===== config.mk =====
export PLATFORM = asap7
export DESIGN_NAME = fetch_unit
export DESIGN_NICKNAME = d
export VERILOG_FILES = /design/src/rtl/mips_pkg.sv /design/src/rtl/fetch_buf.sv /design/src/rtl/fetch_unit.sv
export SDC_FILE = /design/constraint.sdc
export NUM_CORES = 1
export LEC_CHECK = 0
export ABC_AREA = 1
export BUFFER_PORTS_ARGS = -buffer_cell BUFx2_ASAP7_75t_R
export CAP_MARGIN = 5
export CORE_MARGIN = 1
export CORE_UTILIZATION = 35
export CORNER = BC
export DETAILED_ROUTE_END_ITERATION = 6
export MAX_ROUTING_LAYER = M5
export PLACE_DENSITY = 0.55
export REMOVE_ABC_BUFFERS = 1
export SYNTH_ARGS = -nofsm -noshare
export SYNTH_HDL_FRONTEND = slang
export SYNTH_SLANG_ARGS = --single-unit

===== constraint.sdc =====
# times in ps, capacitances in fF
create_clock -name clk -period 535 [get_ports clk]
set_input_delay 26.75 -clock clk [delete_from_list [all_inputs] [get_ports clk]]
set_output_delay 26.75 -clock clk [all_outputs]
set_load 2 [all_outputs]

===== src/rtl/mips_pkg.sv =====
// Shared defaults and FSM encoding for the instruction fetch slice.
package mips_pkg;
    localparam int         AW_DEF       = 8;
    localparam int         DW_DEF       = 16;
    localparam logic [7:0] RESET_PC_DEF = 8'h00;

    typedef enum logic {
        ST_IDLE = 1'b0,
        ST_RUN  = 1'b1
    } fetch_state_e;
endpackage


===== src/rtl/fetch_buf.sv =====
// Two-entry in-order instruction buffer; entry 0 is the head presented downstream.
module fetch_buf
    import mips_pkg::*;
#(
    parameter int AW = AW_DEF,
    parameter int DW = DW_DEF
) (
    input  logic          clk,
    input  logic          rst,
    input  logic          flush,
    input  logic          push,
    input  logic [DW-1:0] push_data,
    input  logic [AW-1:0] push_pc,
    input  logic          pop,
    output logic [1:0]    occ,
    output logic [DW-1:0] head_data,
    output logic [AW-1:0] head_pc
);
    logic [1:0]    occ_q, occ_d, base;
    logic [DW-1:0] d0_q, d0_d, d1_q, d1_d;
    logic [AW-1:0] p0_q, p0_d, p1_q, p1_d;

    always_comb begin
        occ_d = occ_q;
        d0_d  = d0_q;
        d1_d  = d1_q;
        p0_d  = p0_q;
        p1_d  = p1_q;
        base  = occ_q;
        if (flush) begin
            occ_d = 2'd0;
        end else begin
            // Slot the incoming word lands in, after the head (if popped) has left.
            base = occ_q - {1'b0, pop};
            if (pop && occ_q == 2'd2) begin
                d0_d = d1_q;
                p0_d = p1_q;
            end
            if (push) begin
                if (base == 2'd0) begin
                    d0_d = push_data;
                    p0_d = push_pc;
                end else begin
                    d1_d = push_data;
                    p1_d = push_pc;
                end
            end
            occ_d = base + {1'b0, push};
        end
    end

    always_ff @(posedge clk) begin
        if (rst) begin
            occ_q <= 2'd0;
            d0_q  <= '0;
            d1_q  <= '0;
            p0_q  <= '0;
            p1_q  <= '0;
        end else begin
            occ_q <= occ_d;
            d0_q  <= d0_d;
            d1_q  <= d1_d;
            p0_q  <= p0_d;
            p1_q  <= p1_d;
        end
    end

    assign occ       = occ_q;
    assign head_data = d0_q;
    assign head_pc   = p0_q;
endmodule


===== src/rtl/fetch_unit.sv =====
// Instruction fetch: issues ROM reads with a one-cycle response, buffers up to two
// words for decode, and supports redirects; at most two words are ever owed.
module fetch_unit
    import mips_pkg::*;
#(
    parameter int            AW       = AW_DEF,
    parameter int            DW       = DW_DEF,
    parameter logic [AW-1:0] RESET_PC = AW'(RESET_PC_DEF)
) (
    input  logic          clk,
    input  logic          rst,
    input  logic          i_en,
    input  logic          i_redirect,
    input  logic [AW-1:0] i_redirect_pc,
    input  logic          i_ready,
    output logic          o_rom_rd,
    output logic [AW-1:0] o_rom_addr,
    input  logic [DW-1:0] i_rom_rdata,
    output logic          o_valid,
    output logic [DW-1:0] o_instr,
    output logic [AW-1:0] o_pc
);
    localparam logic [AW-1:0] PC_ONE = AW'(1);

    fetch_state_e  state_q, state_d;
    logic [AW-1:0] pc_q, pc_d, infl_addr_q, infl_addr_d;
    logic          infl_q, infl_d;
    logic [1:0]    occ;
    logic          pop, buf_push, buf_pop, buf_flush;
    logic [2:0]    level;

    assign o_valid = (occ != 2'd0);
    assign pop     = o_valid & i_ready;
    // Words owed after this edge's pop, counting the response landing now.
    assign level   = {1'b0, occ} + {2'b00, infl_q} - {2'b00, pop};

    always_comb begin
        state_d     = state_q;
        pc_d        = pc_q;
        infl_d      = 1'b0;
        infl_addr_d = infl_addr_q;
        o_rom_rd    = 1'b0;
        o_rom_addr  = pc_q;
        buf_push    = 1'b0;
        buf_pop     = 1'b0;
        buf_flush   = 1'b0;
        if (!rst) begin
            if (i_redirect) begin
                buf_flush = 1'b1;
                if (i_en) begin
                    o_rom_rd    = 1'b1;
                    o_rom_addr  = i_redirect_pc;
                    pc_d        = i_redirect_pc + PC_ONE;
                    infl_d      = 1'b1;
                    infl_addr_d = i_redirect_pc;
                end else begin
                    pc_d = i_redirect_pc;
                end
            end else begin
                buf_push = infl_q;
                buf_pop  = pop;
                if (i_en && level <= 3'd1) begin
                    o_rom_rd    = 1'b1;
                    pc_d        = pc_q + PC_ONE;
                    infl_d      = 1'b1;
                    infl_addr_d = pc_q;
                end
            end
            case (state_q)
                ST_IDLE: if (i_en) state_d = ST_RUN;
                ST_RUN:  if (!i_en && !infl_q) state_d = ST_IDLE;
                default: state_d = ST_IDLE;
            endcase
        end
    end

    always_ff @(posedge clk) begin
        if (rst) begin
            state_q     <= ST_IDLE;
            pc_q        <= RESET_PC;
            infl_q      <= 1'b0;
            infl_addr_q <= '0;
        end else begin
            state_q     <= state_d;
            pc_q        <= pc_d;
            infl_q      <= infl_d;
            infl_addr_q <= infl_addr_d;
        end
    end

    fetch_buf #(.AW(AW), .DW(DW)) u_buf (
        .clk       (clk),
        .rst       (rst),
        .flush     (buf_flush),
        .push      (buf_push),
        .push_data (i_rom_rdata),
        .push_pc   (infl_addr_q),
        .pop       (buf_pop),
        .occ       (occ),
        .head_data (o_instr),
        .head_pc   (o_pc)
    );
endmodule


# After elaboration in Yosys (flattened, before gate mapping)
# Index checks and enable logic that the tools add are counted.
[word_totals]
reg_bits = 67
latchBits = 0
ram_bits = 0
rom_bits = 0
in_bits = 29
output_inout_bits = 34
word_cells = 53
n_memories = 0
[classes]
addsub = 6
multipliers = 0
div_mod_pow = 0
order_cmp = 1
n_eq_ne = 2
n_shift = 0
n_mux = 25
bitwise_logic = 3
n_reduce_logical = 8
[ops]
columns = ["cell", "n"]
rows = [
  ["8-bit two-way mux", 12],
  ["16-bit two-way mux", 3],
  ["8-bit by 1-bit adder with 8-bit output, second input constant", 2],
  ["1-bit two-way mux", 10],
  ["2-bit nonzero test", 2],
  ["2-bit by 1-bit adder with 3-bit output", 1],
  ["3-bit by 1-bit less-or-equal comparator with 1-bit output, second input constant", 1],
  ["3-bit AND reduction", 1],
  ["3-bit by 1-bit subtractor with 3-bit output", 1],
  ["2-bit by 1-bit adder with 2-bit output", 1],
  ["2-bit equality test, second input constant", 1],
  ["1-bit logical AND", 2],
  ["2-bit logical NOT", 1],
  ["2-bit inequality test, second input constant", 1],
  ["1-bit NOT", 2],
  ["2-bit AND reduction", 1],
  ["2-bit OR reduction", 1],
  ["2-bit by 1-bit subtractor with 2-bit output", 1],
  ["1-bit AND", 1],
]

# Logic depth before layout (Yosys ltp)
# Gate-level depths: netlist of the first run.
[depth]
ltp_word = 8
ltp_mapped = 10
mapped_depth_nobuf = 8

# Modules after synthesis
# From an unflattened synthesis of the first run, not the netlist that was laid out.
[unflattened]
hier_cells = 536
hier_area_um2 = 62.592
[modules_own_cells]
columns = ["mod", "instances", "cells_per_inst", "area_each_um2", "seq_area_each_um2"]
rows = [
  ["fetch_buf", 1, 355, 42.224, 14.580],
  ["fetch_unit", 1, 181, 20.368, 4.957],
]

# Least setup slack after synthesis of the first run
# OpenSTA, ideal clock, no wires.
[synth_path]
kind = "flip-flop to output port"
from = "register u_buf.occ_q[0] (netlist: u_buf.occ[0])"
to = "output port o_rom_rd"
arrival_ps = 192.4
required_ps = 508.2
setup_slack_ps = 315.8
stages_incl_launch_ff = 8
n_path_buf = 2
cell_sequence = "DFFHQNx1 NAND2x1 AOI21x1 NAND2x1 OA21x2 BUFx2 BUFx3 NOR2x1"
[synth_between]
elab_chain_len = 8
elab_cells_between_ends = 9
classes_between = "2 x add/sub; 1 x order compare; 3 x mux; 1 x bitwise; 2 x reduce/logical"
[synth_rtl]
columns = ["item", "line_no", "text"]
rows = [
  ["from (decl)", "fetch_buf.sv:19", "logic [1:0] occ_q, occ_d, base;"],
  ["from (signal assigned)", "fetch_buf.sv:54", "occ_q <= 2'd0;"],
  ["from (signal assigned)", "fetch_buf.sv:60", "occ_q <= occ_d;"],
  ["branches (longest 2 deep; another with 2-bit by 1-bit adder with 3-bit output)", "n/a", ""],
  ["3-bit by 1-bit subtractor with 3-bit output (*)", "fetch_unit.sv:35", "assign level = {1'b0, occ} + {2'b00, infl_q} - {2'b00, pop};"],
  ["3-bit by 1-bit less-or-equal comparator with 1-bit output (*)", "fetch_unit.sv:62", "if (i_en && level <= 3'd1) begin"],
  ["1-bit logical AND (*)", "fetch_unit.sv:62", ""],
  ["1-bit two-way mux (*)", "fetch_unit.sv:62", ""],
  ["1-bit two-way mux (*)", "fetch_unit.sv:48", "if (i_redirect) begin"],
  ["1-bit two-way mux (*)", "n/a", ""],
  ["to (decl)", "fetch_unit.sv:16", "output logic o_rom_rd,"],
]
# Mark *: on every way between the ends.

# Worst setup path in the final report of the first run
[layout_path]
from = "input port rst"
to = "register u_buf.d0_q[10] (netlist: u_buf.head_data[10])"
[layout_between]
elab_chain_len = 5
elab_cells_between_ends = 9
classes_between = "1 x add/sub; 6 x mux; 2 x reduce/logical"
[layout_rtl]
columns = ["item", "line_no", "text"]
rows = [
  ["from (decl)", "fetch_unit.sv:11", "input logic rst,"],
  ["1-bit two-way mux", "fetch_unit.sv:47", "if (!rst) begin"],
  ["2-bit by 1-bit subtractor with 2-bit output or 1-bit logical AND (tied branches)", "fetch_buf.sv:34, fetch_buf.sv:35", ""],
  ["2-bit logical NOT or 16-bit two-way mux (tied branches)", "fetch_buf.sv:40, fetch_buf.sv:35", ""],
  ["16-bit two-way mux", "fetch_buf.sv:40", "if (base == 2'd0) begin"],
  ["16-bit two-way mux", "fetch_buf.sv:39", "if (push) begin"],
  ["to (signal assigned)", "fetch_buf.sv:55", "d0_q <= '0;"],
  ["to (signal assigned)", "fetch_buf.sv:61", "d0_q <= d0_d;"],
  ["to (decl)", "fetch_buf.sv:20", "logic [DW-1:0] d0_q, d0_d, d1_q, d1_d;"],
]
# Several ways; a longest one is shown, not always the timed one.
# A chain may end at the register's enable or synchronous reset.

==> flow_results.org, run 1 <==
** Outcome
- The run finished with clean final reports.

** GRT
- Aggregate global-route resource usage :: under 10%
- The first global-routing pass estimated between 1.5 and 2 mm of wire.
- Global routing finished with a remaining overflow of 0.
- Largest net degree at the start of global routing :: 43
- Via count of the first global-routing pass :: 4144

** Hold path
- Worst hold-check path type :: input pin to flop

** STA
- Max Fclk :: between 2000 and 3000 MHz
- The final max-slew violation count was 0.
- Setup violations remaining at the end of the flow were counted as 0.
- The final hold violation count was 0.
- The smallest clock period supported by the final layout is computed as ~370 ps.
- Total negative setup slack :: 0 ps
- RSZ-0062 raised after global routing :: no
- The clock arrives with 2.78 ps of skew.
- Slew at the pin closest to its max-slew limit :: 171 ps
- Worst-case headroom to the max-slew limit :: ~47%
- Crit path setup slack, layout :: between 150 and 200 ps
- Dividing the final minimum period by the clock period gives a little over two thirds.

** Worst setup path
- Critical path's slowest cell :: NOR2x2
- Critical path required time :: roughly 570 ps
- STA classifies the critical path endpoint as a flop.
- The critical path is of the input pin to flop type.
- Start point of the critical path :: rst
- Critical path capture point :: u_buf.head_data[10]
- The worst register-to-register path begins at u_buf.occ[0].
- R2R depth :: 7
- At the worst endpoint, the arrival time is 405 ps.
- The worst register-to-register path ends at u_buf.head_data[10].
- Critical Path Source Type :: input pin
- The signal on the critical path passes through BUFx2, NOR2x2, NAND2x1, NAND2x1, NAND2x2, NOR2x2, NOR2x2, NAND2x1, AOI21x1.
- CP peak stage delay :: about 75 ps
- Setup slack on the worst flop-to-flop path :: 189 ps
- Of all nets on the critical path, the largest fanout is 32.

** Finish
- Total inserted antenna cells :: 0
- Relative to the synthesized area, the layout overhead comes to 11.7%.
- Area of all placed cells without fillers :: 67.7 sq um
- The post-route netlist has roughly 22% of its cells at a drive strength greater than 1.
- Final layout net count :: about 590

** Logic synthesis
- Of the synthesized area, sequential elements account for 32.2%.
- Synthesized area :: ~61 sq um
- A synthesized cell averages between 0.1 and 0.15 sq um.
- Synthesized instance count :: around 500
- Yosys reg bits :: 67
- Count of distinct cell types in the synthesized netlist :: 25
- Warnings, synthesis :: 1

** Clocking
- Counting every sink on the clock net gives 67.
- The number of hold buffers added after CTS was 16.
- Max clock buf depth :: 2
- The number of clock buffers added by TritonCTS is 9.
- Clock Latency Late Sink :: 47 ps
- The clock tree synthesis step divided the H-tree into 3 levels.
- CTS tree :: done
- After clock tree synthesis, the clock-pin slew on the worst setup and hold paths is ~15 ps.
- Gates resized during post-CTS repair numbered 0.
- Once the clock tree was built, the setup fixing pass inserted 0 buffers.
- Clock tree root buffer cell :: BUFx4

** Run
- Reported max-cap violation count :: 0

** Routing
- Post-route DRC :: 0
- Count of routing violations after the opening detailed-route iteration :: 96
- Final routed wirelength across all metal layers :: 1.17 mm
- Final routed wire length divided by cell count :: 1.78 um
- The pre-antenna-repair detailed-routing pass consisted of 2 iterations.
- The routed layout has approximately 4.2k vias.
- Residual antenna-violating net count after detailed routing :: 0
- Dividing the detail-routed via count by the number of cells gives approximately 6.4.

** Floorplan
- Total core area :: 170 sq um
- Die boundary width :: 15.2 um
- Measured along the y axis, the die boundary spans approximately 15 um.
- Die outline area :: 230 sq um
- Total I/O pin count :: 63
- Effective utilization at floorplan :: between 30% and 40%
- The floorplan has 48 rows.

** Pwr
- Leakage :: around 38 nW
- Peak supply drop :: 1.75 mV
- In this run, flip-flops and latches consume 50.5% of the power.
- The clock network is responsible for 30.1% of the overall power.
- The internal portion of the total power is 0.283 mW.
- Switching share of power :: between 30 and 40%
- The share of total power dissipated in combinational logic is 19.4%.
- Power per Cell Area :: 5980 nW/um^2
- In this run the power spent charging and discharging nets is 0.122 mW.

** Placed design
- Worst setup slack after placement :: 127 ps
- Area of placed instances :: around 65 sq um
- Detailed-placement wirelength estimate :: roughly 800 um
- The congestion estimate from routability-driven global placement came to 0.577.
- During placement, the flow inserted port buffers numbering 62.
[worst min-delay path by stage]
stage | cells after the start | end | start | slack [ps]
after floorplan | 1 | u_buf.head_data[0] | rst | 21
after global placement | 1 | u_buf.d1_q[1] | u_buf.d1_q[1] | 40
after detailed placement | 1 | u_buf.d1_q[2] | u_buf.d1_q[2] | 40
after CTS | 3 | pc_q[6] | i_redirect_pc[6] | 1
after global routing | 3 | pc_q[6] | i_redirect_pc[6] | 0.5
final | 3 | pc_q[6] | i_redirect_pc[6] | 2
[layout by cell type (no fill, tap or decap), types with 4 or more instances in the layout]
cell,n
NAND2x1,90
BUFx2,81
DFFHQNx1,67
INVx1,65
AOI21x1,42
NOR2x1,41
OAI21x1,41
AO21x1,25
OR4x1,24
AOI211x1,23
AND3x1,11
OA21x2,10
BUFx4,9
AND2x2,8
XOR2x2,4
[worst max-delay path: cells and delay by family]
kind	cells	cell delay [ps]
buf+inv	1	45
compound gates	1	10
simple gates	7	285
[cells by family (layout without fill, tap and decap cells)]
group           Yosys count  count (layout)  share of synthesized area (%)
flops                    67              67                           32.2
compound gates          142             142                           28.2
buf+inv                 104             161                           9.67
simple gates            188             188                           28.9
xor+xnor                  4               4                           1.06
[state kept, by name, summed over array words and instances (netlist names)]
| signal | flops |
|---|---|
| infl_q | 1 |
| u_buf.head_data | 16 |
| u_buf.occ | 2 |
| u_buf.p1_q | 8 |
| infl_addr_q | 8 |
| pc_q | 8 |
| u_buf.d1_q | 16 |
| u_buf.head_pc | 8 |
[metrics by stage]
stage / cells / power (mW) / hold slack, ps / util (%)
finish: 658 / 0.405 / 2.00 / 39.8
global route: 658 / 0.418 / 0.518 / 39.8
CTS: 658 / 0.408 / 0.984 / 39.8
detailed placement: 627 / 0.288 / 39.7 / 38.3
global placement: 627 / 0.287 / 39.5 / 38.3
floorplan: 467 / 0.262 / 21.5 / -
[final cells by class]
| type | instances | area [sq um] |
|---|---|---|
| tap | 96 | 2.80 |
| multi-input combinational | 334 | 35.2 |
| sequential | 67 | 19.5 |
| clock inverter | 2 | 0.146 |
| timing repair buffer | 80 | 5.86 |
| clock buffer | 13 | 1.25 |
| fill | 861 | 102 |
| inverter | 66 | 2.90 |
[per-layer routing]
metal / wire length, um / up-vias / GRT usage [%]
M4: 68 / 30 / 2.35
M3: 555 / 148 / 12.9
M2: 516 / 2257 / 15.1
M5: 33 / 0 / 1.58
M6: 0 / 0 / -
M1: - / 1756 / -
M7: 0 / - / -
[synthesized netlist by cell type (all sizes together)]
| master | count | area (sq um) |
|---|---|---|
| AND4 | 2 | 0.204 |
| AND2 | 8 | 0.700 |
| NOR3 | 2 | 0.321 |
| INV | 66 | 2.90 |
| BUF | 38 | 2.96 |
| NAND3 | 2 | 0.321 |
| OR4 | 24 | 2.45 |
| OR3 | 1 | 0.0875 |
| AOI211 | 23 | 4.02 |
| AOI21 | 42 | 4.90 |
| NAND2 | 93 | 8.31 |
| AND3 | 11 | 0.962 |
| OR5 | 1 | 0.117 |
| XOR2 | 4 | 0.642 |
| NOR2 | 44 | 4.02 |
| DFFHQN | 67 | 19.5 |
| AOI22 | 1 | 0.146 |
| OAI21 | 41 | 4.78 |
| AO21 | 25 | 2.19 |
| OA21 | 10 | 1.02 |
[power by group through the flow]
stage          clock [mW]  sequential, mW  combinational (mW)
6_report            0.122           0.204              0.0786
5_1_grt             0.130           0.205              0.0830
4_1_cts             0.124           0.204              0.0793
3_5_place_dp            0           0.211              0.0765
3_3_place_gp            0           0.211              0.0761
2_1_floorplan           0           0.210              0.0520
Power figures use the tool's default switching activity.
==> run 2, diff against run 1 <==
--- a/config.mk
+++ b/config.mk
@@ -13,7 +13,7 @@
 export CORNER = BC
 export DETAILED_ROUTE_END_ITERATION = 6
 export MAX_ROUTING_LAYER = M5
-export PLACE_DENSITY = 0.55
+export PLACE_DENSITY = 0.57
 export REMOVE_ABC_BUFFERS = 1
 export SYNTH_ARGS = -nofsm -noshare
 export SYNTH_HDL_FRONTEND = slang
==> constraint.sdc (replaced) <==
# times in ps, capacitances in fF
create_clock -name clk -period 320 [get_ports clk]
set_input_delay 16 -clock clk [delete_from_list [all_inputs] [get_ports clk]]
set_output_delay 16 -clock clk [all_outputs]
set_load 2 [all_outputs]
==> run 2 against run 1 <==
Against the previous run: sequential share of layout area is 1.4 points lower; global-route usage is 0.079 points lower; clock skew is 0.37 ps lower; clock power grew to 2.8 times the previous value; total power is 100% higher; critical endpoint is now o_rom_rd.
==> flow_results.org, run 2 (synthesis gave the netlist of run 1 again) <==
** Routing
- The final routed DRC violation total came to 0 (unchanged).
- Residual antenna-violating net count after detailed routing :: 0 (unchanged)
- Count of routing violations after the opening detailed-route iteration :: 40 (was 96)
- The via total after detailed routing came to 4299 (was 4191).
- The amount of wire on M3 after detailed routing was 545 um (was 555 um).
- The length of routed M4 wiring is 90 um (was 68 um).
- Wire length on M2 :: 514 um (was 516 um)
- Final routed wire length divided by cell count :: 1.70 um (was 1.78 um)
- The number of iterations in the first detailed-routing pass is 3 (was 2).
- The wire length reported by the detailed router came to 1.17 mm (about the same).
- The detailed-route vias per instance came to 6.24 (was 6.37).

** Pwr
- Leakage :: 41.5 nW (was 38.3 nW)
- Power per Cell Area :: 11400 nW/um^2 (was 5980 nW/um^2)
- Share of total power in sequential cells :: 41.9% (was 50.5%)
- Portion of total power attributed to the clock network :: 41.2% (was 30.1%)
- The switching power share of the total came to 26.1% (was 30.0%).
- The logic gate share of total power came to 16.8% (was 19.4%).
- The internal power came to 0.602 mW (was 0.283 mW).
- Peak supply drop :: 3.51 mV (was 1.75 mV)
- The switching power was 0.213 mW (was 0.122 mW).

** Floorplan
- Effective utilization at floorplan :: 35.6% (unchanged)
- The horizontal extent of the die came to 15.2 um (unchanged).
- The floorplan core area came to 170 sq um (unchanged).
- The die footprint is 230 sq um (unchanged).
- The placement row count is 48 (unchanged).
- The die span in y came to 15.2 um (unchanged).
- The I/O pin count is 63 (unchanged).

** Finish
- Number of non-filler instances in the completed layout :: 689 (was 658)
- The most frequent standard cell in the layout excluding fill and tap cells is BUFx2 (was NAND2x1).
- The total inserted antenna cells was 0 (unchanged).
- Ratio of cells with drive above 1 in the final layout :: 26.1% (was 22.1%)
- The synthesis-to-finish area growth came to 17.6% (was 11.7%).
- Leading cell types in the layout, fill and taps excluded: BUFx2, NAND2x1, DFFHQNx1 (was NAND2x1, BUFx2, DFFHQNx1).
- Area of all placed cells without fillers :: 71.3 sq um (was 67.7 sq um)
- The footprint of the flip-flops and latches is 19.5 sq um (unchanged).
- Fraction of the core area covered by cells at the end of the flow :: 41.9% (was 39.8%)
- Multi-input combinational cell area :: 35.2 sq um (unchanged)
- The layout filler cell count came to 887 (was 861).
- Final layout net count :: 617 (was 587)

** GRT
- Largest net degree at the start of global routing :: 47 (was 43)
- First-pass GRT wire length :: 1.95 mm (was 1.96 mm)
- Via count of the first global-routing pass :: 4243 (was 4144)
- The global route total overflow is 0 (unchanged).
- The total routing usage reported by global routing was 8.45% (was 8.53%).

** STA
- Final hold slack :: 2.01 ps (was 2.00 ps)
- The routed design could run at a clock period as short as about 290 ps.
- The final hold violation count came to 0 (unchanged).
- Final Slew Violations :: 0 (unchanged)
- The headroom to the max-slew limit came to 53.6% (was 46.6%).
- Final worst clock skew :: 2.41 ps (was 2.78 ps)
- The number of setup violations in the final report is 0 (unchanged).
- Max Fclk :: 3470 MHz
- After layout, the worst path uses 90.1% of the clock period.
- The transition time of the tightest slew-check pin is 148 ps (was 171 ps).
- RSZ-0062 raised after global routing :: no (unchanged)

** Placed design
- Total of buffers placed on input and output ports :: 62 (unchanged)
- The weighted congestion at the end of routability-driven global placement is 0.574 (was 0.577).
- The placed instance count was 634 (was 627).
- Area of placed instances :: 65.8 sq um (was 65.1 sq um)
- Detailed-placement wirelength estimate :: 786 um (was 787 um)

** Worst setup path
- The cell at the slowest stage of the critical path is DFFHQNx1 (was NOR2x2).
- The kind of critical path was flop to primary output (was input pin to flop).
- Cell chain of the critical path :: INVx1, AOI21x1, NAND2x1, OA21x2, NOR2x1, BUFx2 (was BUFx2, NOR2x2, NAND2x1, NAND2x1, NAND2x2, NOR2x2, NOR2x2, NAND2x1, AOI21x1)
- The arrival time reported for the critical path endpoint is 272 ps (was 405 ps).
- CP peak stage delay :: 75 ps (about the same)
- The critical path launch point type was a flop (was input pin).
- Worst setup EP type :: primary output (was flop)
- The worst reg2reg path endpoint was u_buf.head_data[5] (was u_buf.head_data[10]).
- The worst flop-to-flop path startpoint was u_buf.occ[1] (was u_buf.occ[0]).
- The maximum fanout count along the critical path is 17 (was 32).
- The register-to-register setup slack came to 78 ps (was 189 ps).
- R2R depth :: 6 (was 7)
- Critical path required time :: 304 ps (was 569 ps)

** Clocking
- The total clock sinks is 67 (unchanged).
- The clock tree root driver cell is BUFx4 (unchanged).
- The clock-pin slew on the worst setup and hold paths is 17 ps (was 15 ps).
- H-tree levels :: 3 (unchanged)
- CTS tree :: done (unchanged)
- Post CTS Setup Buffer Count :: 0 (unchanged)
- The total CTS buffers was 9 (unchanged).
- Clock Latency Late Sink :: 47 ps (about the same)
- Max clock buf depth :: 2 (unchanged)

** Hold path
- Critical hold path startpoint :: i_redirect_pc[6] (unchanged)
- The cell count of the worst hold path is 4 (was 3).
- The end of the worst hold path is pc_q[6] (unchanged).
- Worst hold-check path type :: input pin to flop (unchanged)

** Run
- The max-capacitance violation count is 0 (unchanged).

** Outcome
- Run status :: completed (unchanged)
-- run 2: cell types whose count changed in the layout (fill, tap and decap cells not counted), sizes merged --
cell  previous run  this run
BUF             93       126
INV             68        66
-- run 2: layout make-up --
type                    count  share of cell area [%]
repair buffers            110                    11.5
inverters                  66                    4.07
clock buffers              16                    3.66
multi-input cells         334                    49.4
flip-flops and latches     67                    27.4
well taps                  96                    3.93
-- run 2: routing by layer --
metal	GRT usage [%]	vias to the layer above	share of wire (%)
M1	-	1817	-
M2	15.0	2264	44
M3	12.6	187	47
M4	2.66	31	7.7
M5	1.40	0	1.9
M6	-	0	0
M7	-	-	0
-- run 2: repair_timing --
item                                   4_1_cts  5_1_grt
gates resized for setup                      0        0
endpoints found under the hold margin       40        0
hold buffers                                39        0
-- run 2: metrics by stage --
stage / setup TNS, ps / power [mW] / setup slack, ps
3_3_place_gp: 0 / 0.480 / 79.8
2_1_floorplan: -708 / 0.439 / -29.5
3_5_place_dp: 0 / 0.481 / 76.7
4_1_cts: 0 / 0.820 / 27.8
5_1_grt: 0 / 0.836 / 13.9
6_report: 0 / 0.815 / 31.6
-- run 2: critical path, delay by kind of cell, from the launching register on --
| family | cells | cell delay (ps) |
|---|---|---|
| AOI/OAI and AO/OA | 2 | 59 |
| buffers and inverters | 2 | 44 |
| DFF | 1 | 75 |
| and+or+nand+nor | 2 | 43 |
-- run 2: how the worst max path moves through the flow --
stage,from,slack [ps],to
after floorplan,u_buf.occ[1],-29,u_buf.head_data[0]
after global placement,u_buf.occ[1],80,o_rom_rd
after detailed placement,rst,77,u_buf.head_pc[7]
after CTS,u_buf.occ[1],28,o_rom_rd
after global routing,u_buf.occ[1],14,o_rom_rd
final,u_buf.occ[1],32,o_rom_rd
-- run 2: power by group through the flow --
stage / Sequential [mW] / Clock, mW / Combinational [mW]
6_report: 0.342 / 0.336 / 0.137
5_1_grt: 0.342 / 0.349 / 0.145
4_1_cts: 0.342 / 0.340 / 0.138
3_5_place_dp: 0.353 / 0 / 0.128
3_3_place_gp: 0.353 / 0 / 0.127
2_1_floorplan: 0.352 / 0 / 0.0869
